$ cat config.mk
export PLATFORM = asap7
export DESIGN_NAME = serial_text_controller_flat
export DESIGN_NICKNAME = d
export VERILOG_FILES = /design/src/rtl/serial_text_controller_if.sv /design/src/rtl/serial_text_controller.sv /design/src/flat_wrapper.sv
export SDC_FILE = /design/constraint.sdc
export NUM_CORES = 1
export LEC_CHECK = 0
export ABC_AREA = 1
export BUFFER_PORTS_ARGS = -buffer_cell BUFx2_ASAP7_75t_R
export CAP_MARGIN = 20
export CORE_MARGIN = 1.5
export CORE_UTILIZATION = 60
export CORNER = BC
export DETAILED_ROUTE_END_ITERATION = 6
export PLACE_DENSITY_LB_ADDON = 0.05
export RECOVER_POWER = 50
export SYNTH_ARGS = -nofsm -noshare
export SYNTH_HDL_FRONTEND = slang
export SYNTH_SLANG_ARGS = --single-unit
$ cat constraint.sdc
# times in ps, capacitances in fF
create_clock -name clockIN -period 315 [get_ports clockIN]
set_clock_uncertainty 15 [all_clocks]
set_input_delay 15.75 -clock clockIN [delete_from_list [all_inputs] [get_ports clockIN]]
set_output_delay 15.75 -clock clockIN [all_outputs]
set_load 2 [all_outputs]
$ cat src/rtl/serial_text_controller_if.sv
// Bundles the UART-receiver input and text-RAM write/status outputs of the
// serial text controller; master is the controller side.
interface serial_text_controller_if #(
    parameter int ADDR_W = 12
);
    logic              rxReadyIN;
    logic [7:0]        rxDataIN;
    logic              wrEnOUT;
    logic [ADDR_W-1:0] wrAddrOUT;
    logic [7:0]        wrDataOUT;
    logic [6:0]        cursorColOUT;
    logic [4:0]        cursorRowOUT;
    logic              busyOUT;
    logic              overflowOUT;

    modport master (
        input  rxReadyIN, rxDataIN,
        output wrEnOUT, wrAddrOUT, wrDataOUT,
        output cursorColOUT, cursorRowOUT, busyOUT, overflowOUT
    );

    modport slave (
        output rxReadyIN, rxDataIN,
        input  wrEnOUT, wrAddrOUT, wrDataOUT,
        input  cursorColOUT, cursorRowOUT, busyOUT, overflowOUT
    );
endinterface

$ cat src/rtl/serial_text_controller.sv
// Turns received UART bytes into text-RAM cell writes, tracks the cursor and
// runs a full-screen clear on form feed.
module serial_text_controller #(
    parameter int         COLS       = 80,
    parameter int         ROWS       = 30,
    parameter logic [7:0] CLEAR_CHAR = 8'h20,
    parameter int         ADDR_W     = $clog2(COLS*ROWS)
) (
    input  logic clockIN,
    input  logic resetIN,
    serial_text_controller_if.master bus
);
    typedef enum logic [0:0] {ST_IDLE, ST_CLEAR} state_t;

    localparam int                SYNC_STAGES = 2;
    localparam logic [ADDR_W-1:0] LAST_ADDR   = ADDR_W'(COLS*ROWS - 1);
    localparam logic [6:0]        LAST_COL    = 7'(COLS - 1);
    localparam logic [4:0]        LAST_ROW    = 5'(ROWS - 1);

    logic [SYNC_STAGES-1:0] sync_q, sync_d;
    logic                   rdy_prev_q;
    logic                   rx_rise;

    state_t            state_q, state_d;
    logic              pend_valid_q, pend_valid_d;
    logic [7:0]        pend_data_q, pend_data_d;
    logic [6:0]        col_q, col_d;
    logic [4:0]        row_q, row_d;
    logic [ADDR_W-1:0] clr_cnt_q, clr_cnt_d;
    logic              wr_en_q, wr_en_d;
    logic [ADDR_W-1:0] wr_addr_q, wr_addr_d;
    logic [7:0]        wr_data_q, wr_data_d;
    logic              busy_q, busy_d;
    logic              overflow_q, overflow_d;
    logic              consume;
    logic [ADDR_W-1:0] cell_addr;

    genvar gi;
    generate
        for (gi = 0; gi < SYNC_STAGES; gi++) begin : g_sync
            if (gi == 0) begin : g_first
                assign sync_d[gi] = bus.rxReadyIN;
            end else begin : g_chain
                assign sync_d[gi] = sync_q[gi-1];
            end
        end
    endgenerate

    // One capture per frame: the level stays high until the next start bit.
    assign rx_rise   = sync_q[SYNC_STAGES-1] & ~rdy_prev_q;
    assign cell_addr = ADDR_W'(row_q) * ADDR_W'(COLS) + ADDR_W'(col_q);

    always_comb begin
        state_d      = state_q;
        pend_valid_d = pend_valid_q;
        pend_data_d  = pend_data_q;
        col_d        = col_q;
        row_d        = row_q;
        clr_cnt_d    = clr_cnt_q;
        wr_en_d      = 1'b0;
        wr_addr_d    = wr_addr_q;
        wr_data_d    = wr_data_q;
        busy_d       = 1'b0;
        overflow_d   = overflow_q;
        consume      = 1'b0;

        case (state_q)
            ST_IDLE: begin
                if (pend_valid_q) begin
                    consume = 1'b1;
                    if (pend_data_q >= 8'h20 && pend_data_q <= 8'h7E) begin
                        wr_en_d   = 1'b1;
                        wr_addr_d = cell_addr;
                        wr_data_d = pend_data_q;
                        if (col_q == LAST_COL) begin
                            col_d = 7'd0;
                            row_d = (row_q == LAST_ROW) ? 5'd0 : row_q + 5'd1;
                        end else begin
                            col_d = col_q + 7'd1;
                        end
                    end else begin
                        case (pend_data_q)
                            8'h0D: col_d = 7'd0;
                            8'h0A: row_d = (row_q == LAST_ROW) ? 5'd0 : row_q + 5'd1;
                            8'h08: if (col_q != 7'd0) col_d = col_q - 7'd1;
                            8'h0C: begin
                                state_d   = ST_CLEAR;
                                busy_d    = 1'b1;
                                clr_cnt_d = '0;
                            end
                            default: ;
                        endcase
                    end
                end
            end
            ST_CLEAR: begin
                busy_d    = 1'b1;
                wr_en_d   = 1'b1;
                wr_addr_d = clr_cnt_q;
                wr_data_d = CLEAR_CHAR;
                if (clr_cnt_q == LAST_ADDR) begin
                    state_d = ST_IDLE;
                    col_d   = 7'd0;
                    row_d   = 5'd0;
                end else begin
                    clr_cnt_d = clr_cnt_q + 1'b1;
                end
            end
            default: state_d = ST_IDLE;
        endcase

        // A byte leaving the pending slot this cycle frees it for the new one.
        if (rx_rise) begin
            if (pend_valid_q && !consume) begin
                overflow_d = 1'b1;
            end else begin
                pend_valid_d = 1'b1;
                pend_data_d  = bus.rxDataIN;
            end
        end else if (consume) begin
            pend_valid_d = 1'b0;
        end
    end

    always_ff @(posedge clockIN) begin
        if (resetIN) begin
            sync_q       <= '0;
            rdy_prev_q   <= 1'b0;
            state_q      <= ST_IDLE;
            pend_valid_q <= 1'b0;
            pend_data_q  <= 8'h00;
            col_q        <= 7'd0;
            row_q        <= 5'd0;
            clr_cnt_q    <= '0;
            wr_en_q      <= 1'b0;
            wr_addr_q    <= '0;
            wr_data_q    <= 8'h00;
            busy_q       <= 1'b0;
            overflow_q   <= 1'b0;
        end else begin
            sync_q       <= sync_d;
            rdy_prev_q   <= sync_q[SYNC_STAGES-1];
            state_q      <= state_d;
            pend_valid_q <= pend_valid_d;
            pend_data_q  <= pend_data_d;
            col_q        <= col_d;
            row_q        <= row_d;
            clr_cnt_q    <= clr_cnt_d;
            wr_en_q      <= wr_en_d;
            wr_addr_q    <= wr_addr_d;
            wr_data_q    <= wr_data_d;
            busy_q       <= busy_d;
            overflow_q   <= overflow_d;
        end
    end

    assign bus.wrEnOUT      = wr_en_q;
    assign bus.wrAddrOUT    = wr_addr_q;
    assign bus.wrDataOUT    = wr_data_q;
    assign bus.cursorColOUT = col_q;
    assign bus.cursorRowOUT = row_q;
    assign bus.busyOUT      = busy_q;
    assign bus.overflowOUT  = overflow_q;
endmodule

$ cat src/flat_wrapper.sv
// flat-port wrapper written by rule: the top's interface ports become plain ports
module serial_text_controller_flat 
#(
    parameter int         COLS       = 80,
    parameter int         ROWS       = 30,
    parameter logic [7:0] CLEAR_CHAR = 8'h20,
    parameter int         ADDR_W     = $clog2(COLS*ROWS)
)
  (clockIN, resetIN, bus_rxReadyIN, bus_rxDataIN, bus_wrEnOUT, bus_wrAddrOUT, bus_wrDataOUT, bus_cursorColOUT, bus_cursorRowOUT, bus_busyOUT, bus_overflowOUT);
  serial_text_controller_if #(.ADDR_W(ADDR_W)) bus_i ();
  input  logic clockIN;
  input  logic resetIN;
  input wire logic [$bits(bus_i.rxReadyIN)-1:0] bus_rxReadyIN;
  input wire logic [$bits(bus_i.rxDataIN)-1:0] bus_rxDataIN;
  output wire logic [$bits(bus_i.wrEnOUT)-1:0] bus_wrEnOUT;
  output wire logic [$bits(bus_i.wrAddrOUT)-1:0] bus_wrAddrOUT;
  output wire logic [$bits(bus_i.wrDataOUT)-1:0] bus_wrDataOUT;
  output wire logic [$bits(bus_i.cursorColOUT)-1:0] bus_cursorColOUT;
  output wire logic [$bits(bus_i.cursorRowOUT)-1:0] bus_cursorRowOUT;
  output wire logic [$bits(bus_i.busyOUT)-1:0] bus_busyOUT;
  output wire logic [$bits(bus_i.overflowOUT)-1:0] bus_overflowOUT;
  assign bus_i.rxReadyIN = bus_rxReadyIN;
  assign bus_i.rxDataIN = bus_rxDataIN;
  assign bus_wrEnOUT = bus_i.wrEnOUT;
  assign bus_wrAddrOUT = bus_i.wrAddrOUT;
  assign bus_wrDataOUT = bus_i.wrDataOUT;
  assign bus_cursorColOUT = bus_i.cursorColOUT;
  assign bus_cursorRowOUT = bus_i.cursorRowOUT;
  assign bus_busyOUT = bus_i.busyOUT;
  assign bus_overflowOUT = bus_i.overflowOUT;
  serial_text_controller #(.COLS(COLS), .ROWS(ROWS), .CLEAR_CHAR(CLEAR_CHAR), .ADDR_W(ADDR_W)) u_core (.clockIN(clockIN), .resetIN(resetIN), .bus(bus_i));
endmodule
==> summary.md, run 1 <==
| Metric | Value |
|---|---|
| FF-to-FF setup slack | 30 ps |
| VDD IR-drop max | 4020 uV |
| Slew @ Worst Pin | 155 ps |
| Hold Fails Final Rpt | 0 |
| Syn_area_per_cell | 0.122 um2 |
| Die area | 163 um2 |
| First-pass GRT wire length | 1810 um |
| Fin crit share | 0.904 |
| CTS tree | built |
| Ports | 46 |
| Total of max-cap violations | 0 |
| Clock Latency Late Sink | 48 ps |
| Final worst slack | 30.4 ps |
| CP arrival | 303 ps |
| Distinct cell type count after synthesis | 33 |
| Vias in the first global route | 3941 |
| Fill count | 527 |
| Synth top area share | 0.306 |
| Initial DRC Count | 40 |
| Port Buf Inserts | 45 |
| H-tree depth | 3 |
| Routed vias/inst | 6.39 |
| Worst slack, placed | 37.0 ps |
| Total number of vias | 3958 |
| Crit Reg-Reg Endpoint | u_core.bus.wrAddrOUT[10]$_SDFFE_PP0P_ |
| WL M2 | 426 um |
| Clock buffer depth | 2 |
| Pre-Repair DR Iteration Count | 4 |
| Top cells by count, synth | INVx1 (69), DFFHQNx1 (60), NOR2x1 (55), NAND2x1 (48), AOI21x1 (31) |
| Gpl congestion | 0.532 |
| Outcome | finished, final reports clean |
| Rows | 35 |
| Cts bufs inserted | 9 |
| GRT Resource Usage Total | 0.0841 |
| GR Overflow Total | 0 |
| Final setup violation count | 0 |
| Post_cts resized | 0 |
| Area contributors post-synth | DFFHQNx1 (31%), NOR2x1 (8.4%), NAND2x1 (7.3%) |
| Critical Path Fanout Max | 6 |
| Leak pwr | 42.0 nW |
| Pins over their slew limit | 0 |
| M3 WL | 546 um |
| Mapped Cells | 467 |
| Hold Buf Count CTS | 33 |
| CP startpoint kind | flop |
| WL per Instance | 1.74 um |
| Diode count | 0 |
| Final min period | 285 ps |
| PwrDens | 9730 nW/um2 |
| Post-synthesis sequential element count | 60 |
| Die Ht | 12.8 um |
| Asr flop ratio synth | 0 |
| M4 wire length | 84 um |
| Hold path endpoint | u_core.pend_data_q[1]$_SDFFE_PP0P_ |
| Die X | 12.8 um |
| Unrepaired setup endpoints after global routing | no |
| Placeable Area | 91.9 um2 |
| Initial Util | 0.622 |
| Area delta synth->final | 15.0% |
| Synth Cell Area | 57.2 um2 |
| Fmax | 3.51 GHz |
| HP Start | bus_rxDataIN[1] |
| Share of layout cells above drive strength 1 | 0.346 |
| Fin nets | 559 |
| Multi-input logic area | 34.1 um2 |
| Synth area leader | DFFHQNx1 |
| Critical Path Sink Type | flop |
| Post-detail-place hpwl | 775 um |
| Syn Nets | 482 |
| Post-CTS setup buffers | 0 |
| Seq/Total Area, Yosys | 0.306 |
| Count of non-filler cells in the finished layout | 619 |
| Remaining antenna violation count after routing | 0 |
| Critical Path RT | 334 ps |
| DRC viols | 0 |
| Slew Limit Headroom | 0.516 |
| Setup TNS Final | 0 ps |
| Clk sinks | 60 |
| Worst Hold Depth | 5 |
| Reg clk slew, reported paths | 29 ps |
| Final Power | 639 uW |
| Critical setup path kind | reg -> reg |
| Placed cell count | 568 |
| Most common cell in the netlist | INVx1 |
| HP Class | in -> reg |
| Worst r2r path cells | 9 |
| Top_reg_cell synth | DFFHQNx1 |
| Largest net degree at the start of global routing | 34 |
| Post-Route WL | 1080 um |
| Clk root buf | BUFx2 |
| Worst flop-to-flop path startpoint | u_core.bus.cursorColOUT[5]$_SDFFE_PP0P_ |
| Yosys Warn Count | 1 |
| Sequential Area | 17.5 um2 |
-- flip-flops by register name, summed over array words and instances (netlist names) --
signal and flops:
u_core.bus.busyOUT 1, u_core.bus.cursorColOUT 7, u_core.bus.cursorRowOUT 5, u_core.bus.overflowOUT 1, u_core.bus.wrAddrOUT 12, u_core.bus.wrDataOUT 8
u_core.bus.wrEnOUT 1, u_core.clr_cnt_q 12, u_core.pend_data_q 8, u_core.pend_valid_q 1, u_core.rdy_prev_q 1, u_core.state_q 1
u_core.sync_q 2
-- routing by layer --
layer / track usage / share of wire
M6: 0 / 0
M5: 0.0179 / 0.020
M4: 0.0285 / 0.078
M7: 0 / 0
M2: 0.179 / 0.39
M3: 0.181 / 0.51
-- kinds of logic (layout without fill, tap and decap cells) --
| group | after synthesis | count (layout) | synth area share |
|---|---|---|---|
| buffers and inverters | 99 | 181 | 0.0949 |
| XOR/XNOR | 20 | 20 | 0.0561 |
| adder cells (fa/ha/maj) | 4 | 4 | 0.0143 |
| flip-flops | 60 | 60 | 0.306 |
| AO/OA/AOI/OAI | 120 | 120 | 0.240 |
| AND/OR/NAND/NOR | 164 | 164 | 0.289 |
-- worst max-delay path by stage --
| stage | start | slack (ps) | to |
|---|---|---|---|
| after floorplan | u_core.bus.cursorRowOUT[1]$_SDFFE_PP0P_ | 47 | u_core.bus.wrAddrOUT[10]$_SDFFE_PP0P_ |
| after global placement | u_core.bus.cursorRowOUT[1]$_SDFFE_PP0P_ | 43 | u_core.bus.wrAddrOUT[10]$_SDFFE_PP0P_ |
| after detailed placement | u_core.bus.cursorRowOUT[1]$_SDFFE_PP0P_ | 37 | u_core.bus.wrAddrOUT[10]$_SDFFE_PP0P_ |
| final | u_core.bus.cursorColOUT[5]$_SDFFE_PP0P_ | 30 | u_core.bus.wrAddrOUT[10]$_SDFFE_PP0P_ |
| after global routing | u_core.bus.cursorColOUT[5]$_SDFFE_PP0P_ | 21 | u_core.bus.wrAddrOUT[10]$_SDFFE_PP0P_ |
| after CTS | u_core.bus.cursorRowOUT[1]$_SDFFE_PP0P_ | 33 | u_core.bus.wrAddrOUT[10]$_SDFFE_PP0P_ |
-- critical path: stages (launching register included) --
cell and delay, ps:
DFFHQNx1 49, INVx1 30, FAx1 40, OR2x2 23, AOI21x1 11, NAND3x1 19, NOR2x1 15, FAx1 37
OA21x2 23, OAI22x1 8
-- report_power, final --
part           total, mW  internal [mW]  switching, mW
Sequential         0.294          0.289        0.00486
Clock              0.284          0.154          0.129
Combinational     0.0617         0.0253         0.0364
-- cell type report --
class | count | share of cell area
clock inverters | 4 | 0.00599
clock buffers | 12 | 0.0268
flip-flops and latches | 60 | 0.266
inverters | 77 | 0.0526
multi-input cells | 308 | 0.519
well taps | 70 | 0.0310
repair buffers | 88 | 0.0985
-- cells in the final DEF, fill, tap and decap left out, types with 14 or more instances in the layout --
cell type / synthesis / routed
AND2x2: 25 / 25
AO21x1: 19 / 19
AOI21x1: 31 / 31
BUFx2: 14 / 93
DFFHQNx1: 60 / 60
INVx1: 69 / 73
NAND2x1: 48 / 48
NAND3x1: 14 / 14
NOR2x1: 55 / 55
OA21x2: 24 / 24
OAI21x1: 24 / 24
XOR2x2: 16 / 16
-- stage by stage --
step | hold WS, ps | util | cell area [um2]
3_5_place_dp | 14.9 | 0.667 | 61.3
3_3_place_gp | 14.8 | 0.667 | 61.3
2_1_floorplan | 2.90 | - | 57.2
4_1_cts | 0.196 | 0.717 | 65.8
6_report | 1.82 | 0.716 | 65.7
5_1_grt | 0.0378 | 0.716 | 65.7
Note: power is estimated with default switching activity, not from simulation.
==> run 2, diff against run 1 <==
- ABC_AREA: 1 -> default
- CORE_UTILIZATION: 60 -> 59
- TNS_END_PERCENT: default -> 10
==> summary.md, run 2 <==
| Metric | Value |
|---|---|
| Final setup violation count | 0 (unchanged) |
| Final worst slack | 10.2 ps (-20.2 ps) |
| H-tree depth | 3 (unchanged) |
| Largest net degree at the start of global routing | 34 (unchanged) |
| Critical Path Fanout Max | 4 (-2) |
| Placed cell count | 502 (-12%) |
| WL per Instance | 1.90 um (+9.2%) |
| DP Area | 55.0 um2 (-10%) |
| Mapped Cells | 403 (-14%) |
| Critical Path Sink Type | flop |
| Final min period | 305 ps (+20.2 ps) |
| Clk network pwr share | 0.346 (-0.097) |
| Most frequent cells in the layout | BUFx2 (92), DFFHQNx1 (60), INVx1 (58) |
| GRT Resource Usage Total | 0.0852 (+0.00114) |
| Fin nets | 491 (-12%) |
| Net Sw Power | 153 uW (-10%) |
| Initial Util | 0.618 (-0.00462) |
| Area delta synth->final | 14.6% |
| Count of non-filler cells in the finished layout | 547 (-12%) |
| Post-Route WL | 1040 um (-3.5%) |
| Reg power frac | 0.567 (+0.107) |
| WHS | 2.14 ps (+0.323 ps) |
| Slew @ Worst Pin | 162 ps (+7.11 ps) |
| Die Ht | 12.3 um (-3.8%) |
| CP startpoint kind | flop |
| Area contributors post-synth | DFFHQNx1 (34%), INVx1 (4.9%), NOR2x1 (4.6%) |
| Pre-Repair DR Iteration Count | 4 (unchanged) |
| Die area | 151 um2 (-7.4%) |
| Setup TNS Final | 0 ps (unchanged) |
| Total number of vias | 3948 (-0.25%) |
| Ports | 46 (unchanged) |
| Combinational power share | 0.087 (-0.009) |
| Fmax | 3.28 GHz (-6.6%) |
| Routed vias/inst | 7.22 (+13%) |
| Top_reg_cell synth | DFFHQNx1 |
| Synth Cell Area | 50.8 um2 (-11%) |
| Synth top area share | 0.344 (+0.0382) |
| Outcome | finished, final reports clean |
| Post-Layout Inst Area | 58.2 um2 (-11%) |
| Seq/Total Area, Yosys | 0.344 (+0.0382) |
| Placeable Area | 82.3 um2 (-10%) |
| Leak pwr | 37.8 nW (-10%) |
| Vias in the first global route | 3529 (-10%) |
| Slew Limit Headroom | 0.493 (-0.0222) |
| Critical Path RT | 341 ps (+7 ps) |
| Pint | 365 uW (-22%) |
| Clk root buf | BUFx2 |
| Clock Latency Late Sink | 47 ps (about the same) |
| Worst slack, placed | 5.29 ps (-31.7 ps) |
| PwrDens | 8890 nW/um2 (-8.6%) |
| Total of max-cap violations | 0 (unchanged) |
| Clock buffer depth | 2 (unchanged) |
| Hold Fails Final Rpt | 0 (unchanged) |
| GR Overflow Total | 0 (unchanged) |
| Rows | 33 (-5.7%) |
| CTS tree | built |
| Distinct cell type count after synthesis | 40 (+21%) |
| CP arrival | 331 ps (+28 ps) |
| Yosys Warn Count | 1 (unchanged) |
| DRC viols | 0 (unchanged) |
| Final Power | 518 uW (-19%) |
| Sequential Area | 17.5 um2 (unchanged) |
| Switch share | 0.296 (+0.0288) |
| Cts bufs inserted | 9 (unchanged) |
| Fin crit share | 0.968 (+0.0641) |
| Top cells by count, synth | DFFHQNx1 (60), INVx1 (57), NOR2x1 (27), AND2x2 (26), NAND2x1 (26) |
| Post_cts resized | 0 (unchanged) |
| Multi-input logic area | 28.7 um2 (-16%) |
| Syn Nets | 418 (-13%) |
| Commonest non-fill, non-tap cell in the layout | BUFx2 |
| Reg clk slew, reported paths | 26 ps (-3 ps) |
| Post-synthesis sequential element count | 60 (unchanged) |
| Post-detail-place hpwl | 758 um (-2.2%) |
| Initial DRC Count | 117 (+190%) |
| Util after Layout | 0.708 (-0.00776) |
| First-pass GRT wire length | 1680 um (-6.7%) |
| Unrepaired setup endpoints after global routing | no |
| Synth area leader | DFFHQNx1 |
| Die X | 12.3 um (-3.8%) |
| Clk sinks | 60 (unchanged) |
| Critical setup path kind | reg -> reg |
| Remaining antenna violation count after routing | 0 (unchanged) |
| Port Buf Inserts | 45 (unchanged) |
| Syn_area_per_cell | 0.126 um2 (+3.0%) |
| Share of layout cells above drive strength 1 | 0.410 (+0.0635) |
| Pins over their slew limit | 0 (unchanged) |
| Fill count | 449 (-15%) |
| Asr flop ratio synth | 0 (unchanged) |
| Gpl congestion | 0.554 (+4.1%) |
| HP Class | in -> reg |
| Diode count | 0 (unchanged) |
| Most common cell in the netlist | DFFHQNx1 |
| VDD IR-drop max | 2630 uV (-35%) |
==> run 2: changes by cell type in the layout (fill, tap and decap cells not counted), moves of 14 or more <==
cell,previous run,this run
NAND3x1,14,0
OAI21x1,24,7
AOI21x1,31,7
AND3x1,3,21
OA211x2,0,17
INVx1,73,58
NAND2x1,48,26
NOR2x1,55,27
==> run 2: final cells by class <==
type	count	area share
multi-input combinational	261	0.493
sequential	60	0.300
timing repair buffer	86	0.108
inverter	58	0.0436
tap	66	0.0330
clock buffer	9	0.0113
clock inverter	7	0.0108
==> run 2: cell families (layout without fill, tap and decap cells) <==
group,count (synthesis),in the layout,synth area share
xor+xnor,15,15,0.0473
fa+ha+maj,4,4,0.0161
buf+inv,82,160,0.0909
flops,60,60,0.344
simple gates,143,143,0.259
compound gates,99,99,0.242
==> run 2: layer usage <==
| layer | GRT usage | vias up | wire, um |
|---|---|---|---|
| M1 | - | 1542 | - |
| M2 | 0.206 | 2094 | 415 |
| M3 | 0.163 | 276 | 494 |
| M4 | 0.0243 | 36 | 105 |
| M5 | 0.0210 | 0 | 27 |
| M6 | 0 | 0 | 0 |
| M7 | 0 | - | 0 |
==> run 2: timing repair <==
action,in CTS,in global routing
setup buffers,0,0
endpoints found under the setup margin,0,1
hold buffers,29,0
hold endpoints to repair,26,0
==> run 2: final timing paths <==
path                                                start                                    end  slack [ps]  cells past startpoint
hold / removal                                    resetIN       u_core.clr_cnt_q[7]$_SDFFE_PP0P_           2                      4
setup / recovery  u_core.bus.cursorRowOUT[1]$_SDFFE_PP0P_  u_core.bus.wrAddrOUT[10]$_SDFFE_PP0P_          10                     11
hold reg to reg               u_core.sync_q[0]$_SDFF_PP0_            u_core.sync_q[1]$_SDFF_PP0_          20                      1
setup reg to reg  u_core.bus.cursorRowOUT[1]$_SDFFE_PP0P_  u_core.bus.wrAddrOUT[10]$_SDFFE_PP0P_          10                     11
==> run 2: critical path, stage by stage (launching register included) <==
cell and delay, ps:
DFFHQNx1 50, XOR2x2 30, AND2x2 18, FAx1 17, XNOR2x2 29, XNOR2x2 24, AND3x1 23, FAx1 36
NAND2x1 11, OA211x2 21, AO21x1 12, AND2x2 14
==> run 2: power groups by stage <==
stage	clock, mW	combinational [mW]	sequential, mW
6_report	0.179	0.0448	0.293
5_1_grt	0.189	0.0468	0.294
4_1_cts	0.181	0.0443	0.293
3_5_place_dp	0	0.0366	0.305
3_3_place_gp	0	0.0366	0.305
2_1_floorplan	0	0.0334	0.304
==> run 3, diff against run 2 <==
- GPL_TIMING_DRIVEN: default -> 0
==> summary.md, run 3 (same netlist as run 2, synthesis figures left out) <==
| Metric | Value |
|---|---|
| Share of layout cells above drive strength 1 | 0.439 (+0.0298) |
| Pint | 447 uW (+23%) |
| M4 wire length | 109 um (+3.8%) |
| Pre-Repair DR Iteration Count | 4 (unchanged) |
| Gpl congestion | 0.563 (+1.6%) |
| CTS tree | built |
| Clock buffer depth | 2 (unchanged) |
| Fin nets | 513 (+4.5%) |
| Util after Layout | 0.743 (+0.0349) |
| First-pass GRT wire length | 1740 um (+3.1%) |
| GR Overflow Total | 0 (unchanged) |
| Most frequent cells in the layout | BUFx2 (101), DFFHQNx1 (60), INVx1 (57) |
| Critical Path RT | 338 ps (-3 ps) |
| FF-to-FF setup slack | 5 ps (-5 ps) |
| GRT Resource Usage Total | 0.0884 (+0.00316) |
| M3 WL | 529 um (+7.1%) |
| Slowest stage delay, CP | 48 ps (-2 ps) |
| Worst slack, placed | -3.92 ps (-9.21 ps) |
| Die area | 151 um2 (unchanged) |
| Final setup violation count | 0 (unchanged) |
| Largest net degree at the start of global routing | 13 (-62%) |
| Ports | 46 (unchanged) |
| PwrDens | 9890 nW/um2 (+11%) |
| Leak pwr | 41.9 nW (+11%) |
| Clk root buf | BUFx2 |
| WHS | 4.34 ps (+2.20 ps) |
| Hold Fails Final Rpt | 0 (unchanged) |
| Pins over their slew limit | 0 (unchanged) |
| Die X | 12.3 um (unchanged) |
| Initial DRC Count | 162 (+38%) |
| WL M2 | 434 um (+4.6%) |
| Rows | 33 (unchanged) |
| CP max-delay cell | DFFHQNx1 |
| HP Class | in -> reg |
| Post-Route WL | 1100 um (+5.6%) |
| Critical Path Sink Type | flop |
| WL per Instance | 1.93 um (+1.5%) |
| Post-detail-place hpwl | 786 um (+3.7%) |
| DRC viols | 0 (unchanged) |
| Clk network pwr share | 0.433 (+0.087) |
| Critical Path Fanout Max | 10 (+6) |
| Vias in the first global route | 3605 (+2.2%) |
| Placeable Area | 82.3 um2 (unchanged) |
| Reg power frac | 0.485 (-0.082) |
| Final worst slack | 5.45 ps (-4.75 ps) |
| Total of max-cap violations | 0 (unchanged) |
| Slew @ Worst Pin | 63.9 ps (-98.3 ps) |
| CP arrival | 333 ps (+2 ps) |
| Fmax | 3.23 GHz (-1.5%) |
| Slew Limit Headroom | 0.800 (+0.307) |
| CP cell instances | BUFx6f > NOR2x1 > FAx1 > OR4x1 > NOR2x1 > AO21x1 > AND3x1 > FAx1 > NAND2x1 > OA211x2 > AO21x1 > AND2x2 |
| Clock Latency Late Sink | 47 ps (about the same) |
| Total number of vias | 4036 (+2.2%) |
| CP startpoint kind | flop |
| Outcome | finished, final reports clean |
| Remaining antenna violation count after routing | 0 (unchanged) |
| Critical setup path kind | reg -> reg |
| Area delta synth->final | 20.3% |
| Setup TNS Final | 0 ps (unchanged) |
| Final Power | 604 uW (+17%) |
| Final min period | 310 ps (+4.75 ps) |
| Switch share | 0.260 (-0.0358) |
| Diode count | 0 (unchanged) |
| Fin crit share | 0.983 (+0.0151) |
| VDD IR-drop max | 3750 uV (+42%) |
| Routed vias/inst | 7.09 (-1.7%) |
| Port Buf Inserts | 45 (unchanged) |
| Net Sw Power | 157 uW (+2.6%) |
| Cts bufs inserted | 9 (unchanged) |
| Initial Util | 0.618 (unchanged) |
| Reg clk slew, reported paths | 27 ps (about the same) |
| Commonest non-fill, non-tap cell in the layout | BUFx2 |
| H-tree depth | 3 (unchanged) |
| Die Ht | 12.3 um (unchanged) |
| Clk sinks | 60 (unchanged) |
| Combinational power share | 0.082 (-0.005) |
==> run 3: cell types whose count changed in the layout (fill, tap and decap cells not counted), moves of 2 or more <==
cell,delta
BUFx3,+7
BUFx6f,+6
BUFx2,+9
BUFx24,+2
==> run 3: worst paths after layout <==
path,start,end,depth (start not counted)
setup / recovery,u_core.bus.cursorRowOUT[0]$_SDFFE_PP0P_,u_core.bus.wrAddrOUT[10]$_SDFFE_PP0P_,12
hold / removal,resetIN,u_core.bus.wrAddrOUT[9]$_SDFFE_PP0P_,5
setup reg to reg,u_core.bus.cursorRowOUT[0]$_SDFFE_PP0P_,u_core.bus.wrAddrOUT[10]$_SDFFE_PP0P_,12
hold reg to reg,u_core.sync_q[0]$_SDFF_PP0_,u_core.sync_q[1]$_SDFF_PP0_,1
==> run 3: what timing repair did <==
item                                   CTS  global route
gates resized for setup                  1             4
gates cloned                             0             0
setup endpoints to repair                1             1
pin swaps                                1             5
setup buffers                            0             8
endpoints found under the hold margin   18             0
hold buffers                            31             0
==> run 3: routing by layer <==
| metal | track usage | vias up | part of all wire |
|---|---|---|---|
| M1 | - | 1586 | - |
| M2 | 0.211 | 2156 | 0.39 |
| M3 | 0.173 | 262 | 0.48 |
| M4 | 0.0220 | 32 | 0.099 |
| M5 | 0.0240 | 0 | 0.024 |
| M6 | 0 | 0 | 0 |
| M7 | 0 | - | 0 |
==> run 3: final cells by class <==
class	instances	area, um2
inverters	58	2.55
multi-input cells	261	28.7
plain buffers	24	2.22
clock buffers	11	1.53
fillers	431	21.2
clock inverters	5	0.452
well taps	66	1.92
flip-flops and latches	60	17.5
repair buffers	84	6.24
==> run 3: critical path, delay by kind of cell, from the launching register on <==
family | cells | cell delay [ps]
AOI/OAI and AO/OA | 3 | 48
adders and majority gates | 2 | 64
buffers and inverters | 1 | 21
DFF | 1 | 48
and+or+nand+nor | 6 | 101
==> run 3: through the flow <==
stage	instances	instance area (um2)
CTS	561	60.3
detailed placement	514	56.0
floorplan	403	50.8
global route	569	61.1
global placement	514	56.0
finish	569	61.1
==> run 3: power groups by stage <==
| stage | sequential, mW | combinational [mW] | clock (mW) |
|---|---|---|---|
| CTS | 0.293 | 0.0491 | 0.263 |
| global placement | 0.305 | 0.0408 | 0 |
| detailed placement | 0.305 | 0.0411 | 0 |
| floorplan | 0.304 | 0.0334 | 0 |
| global route | 0.293 | 0.0518 | 0.272 |
| finish | 0.293 | 0.0499 | 0.262 |
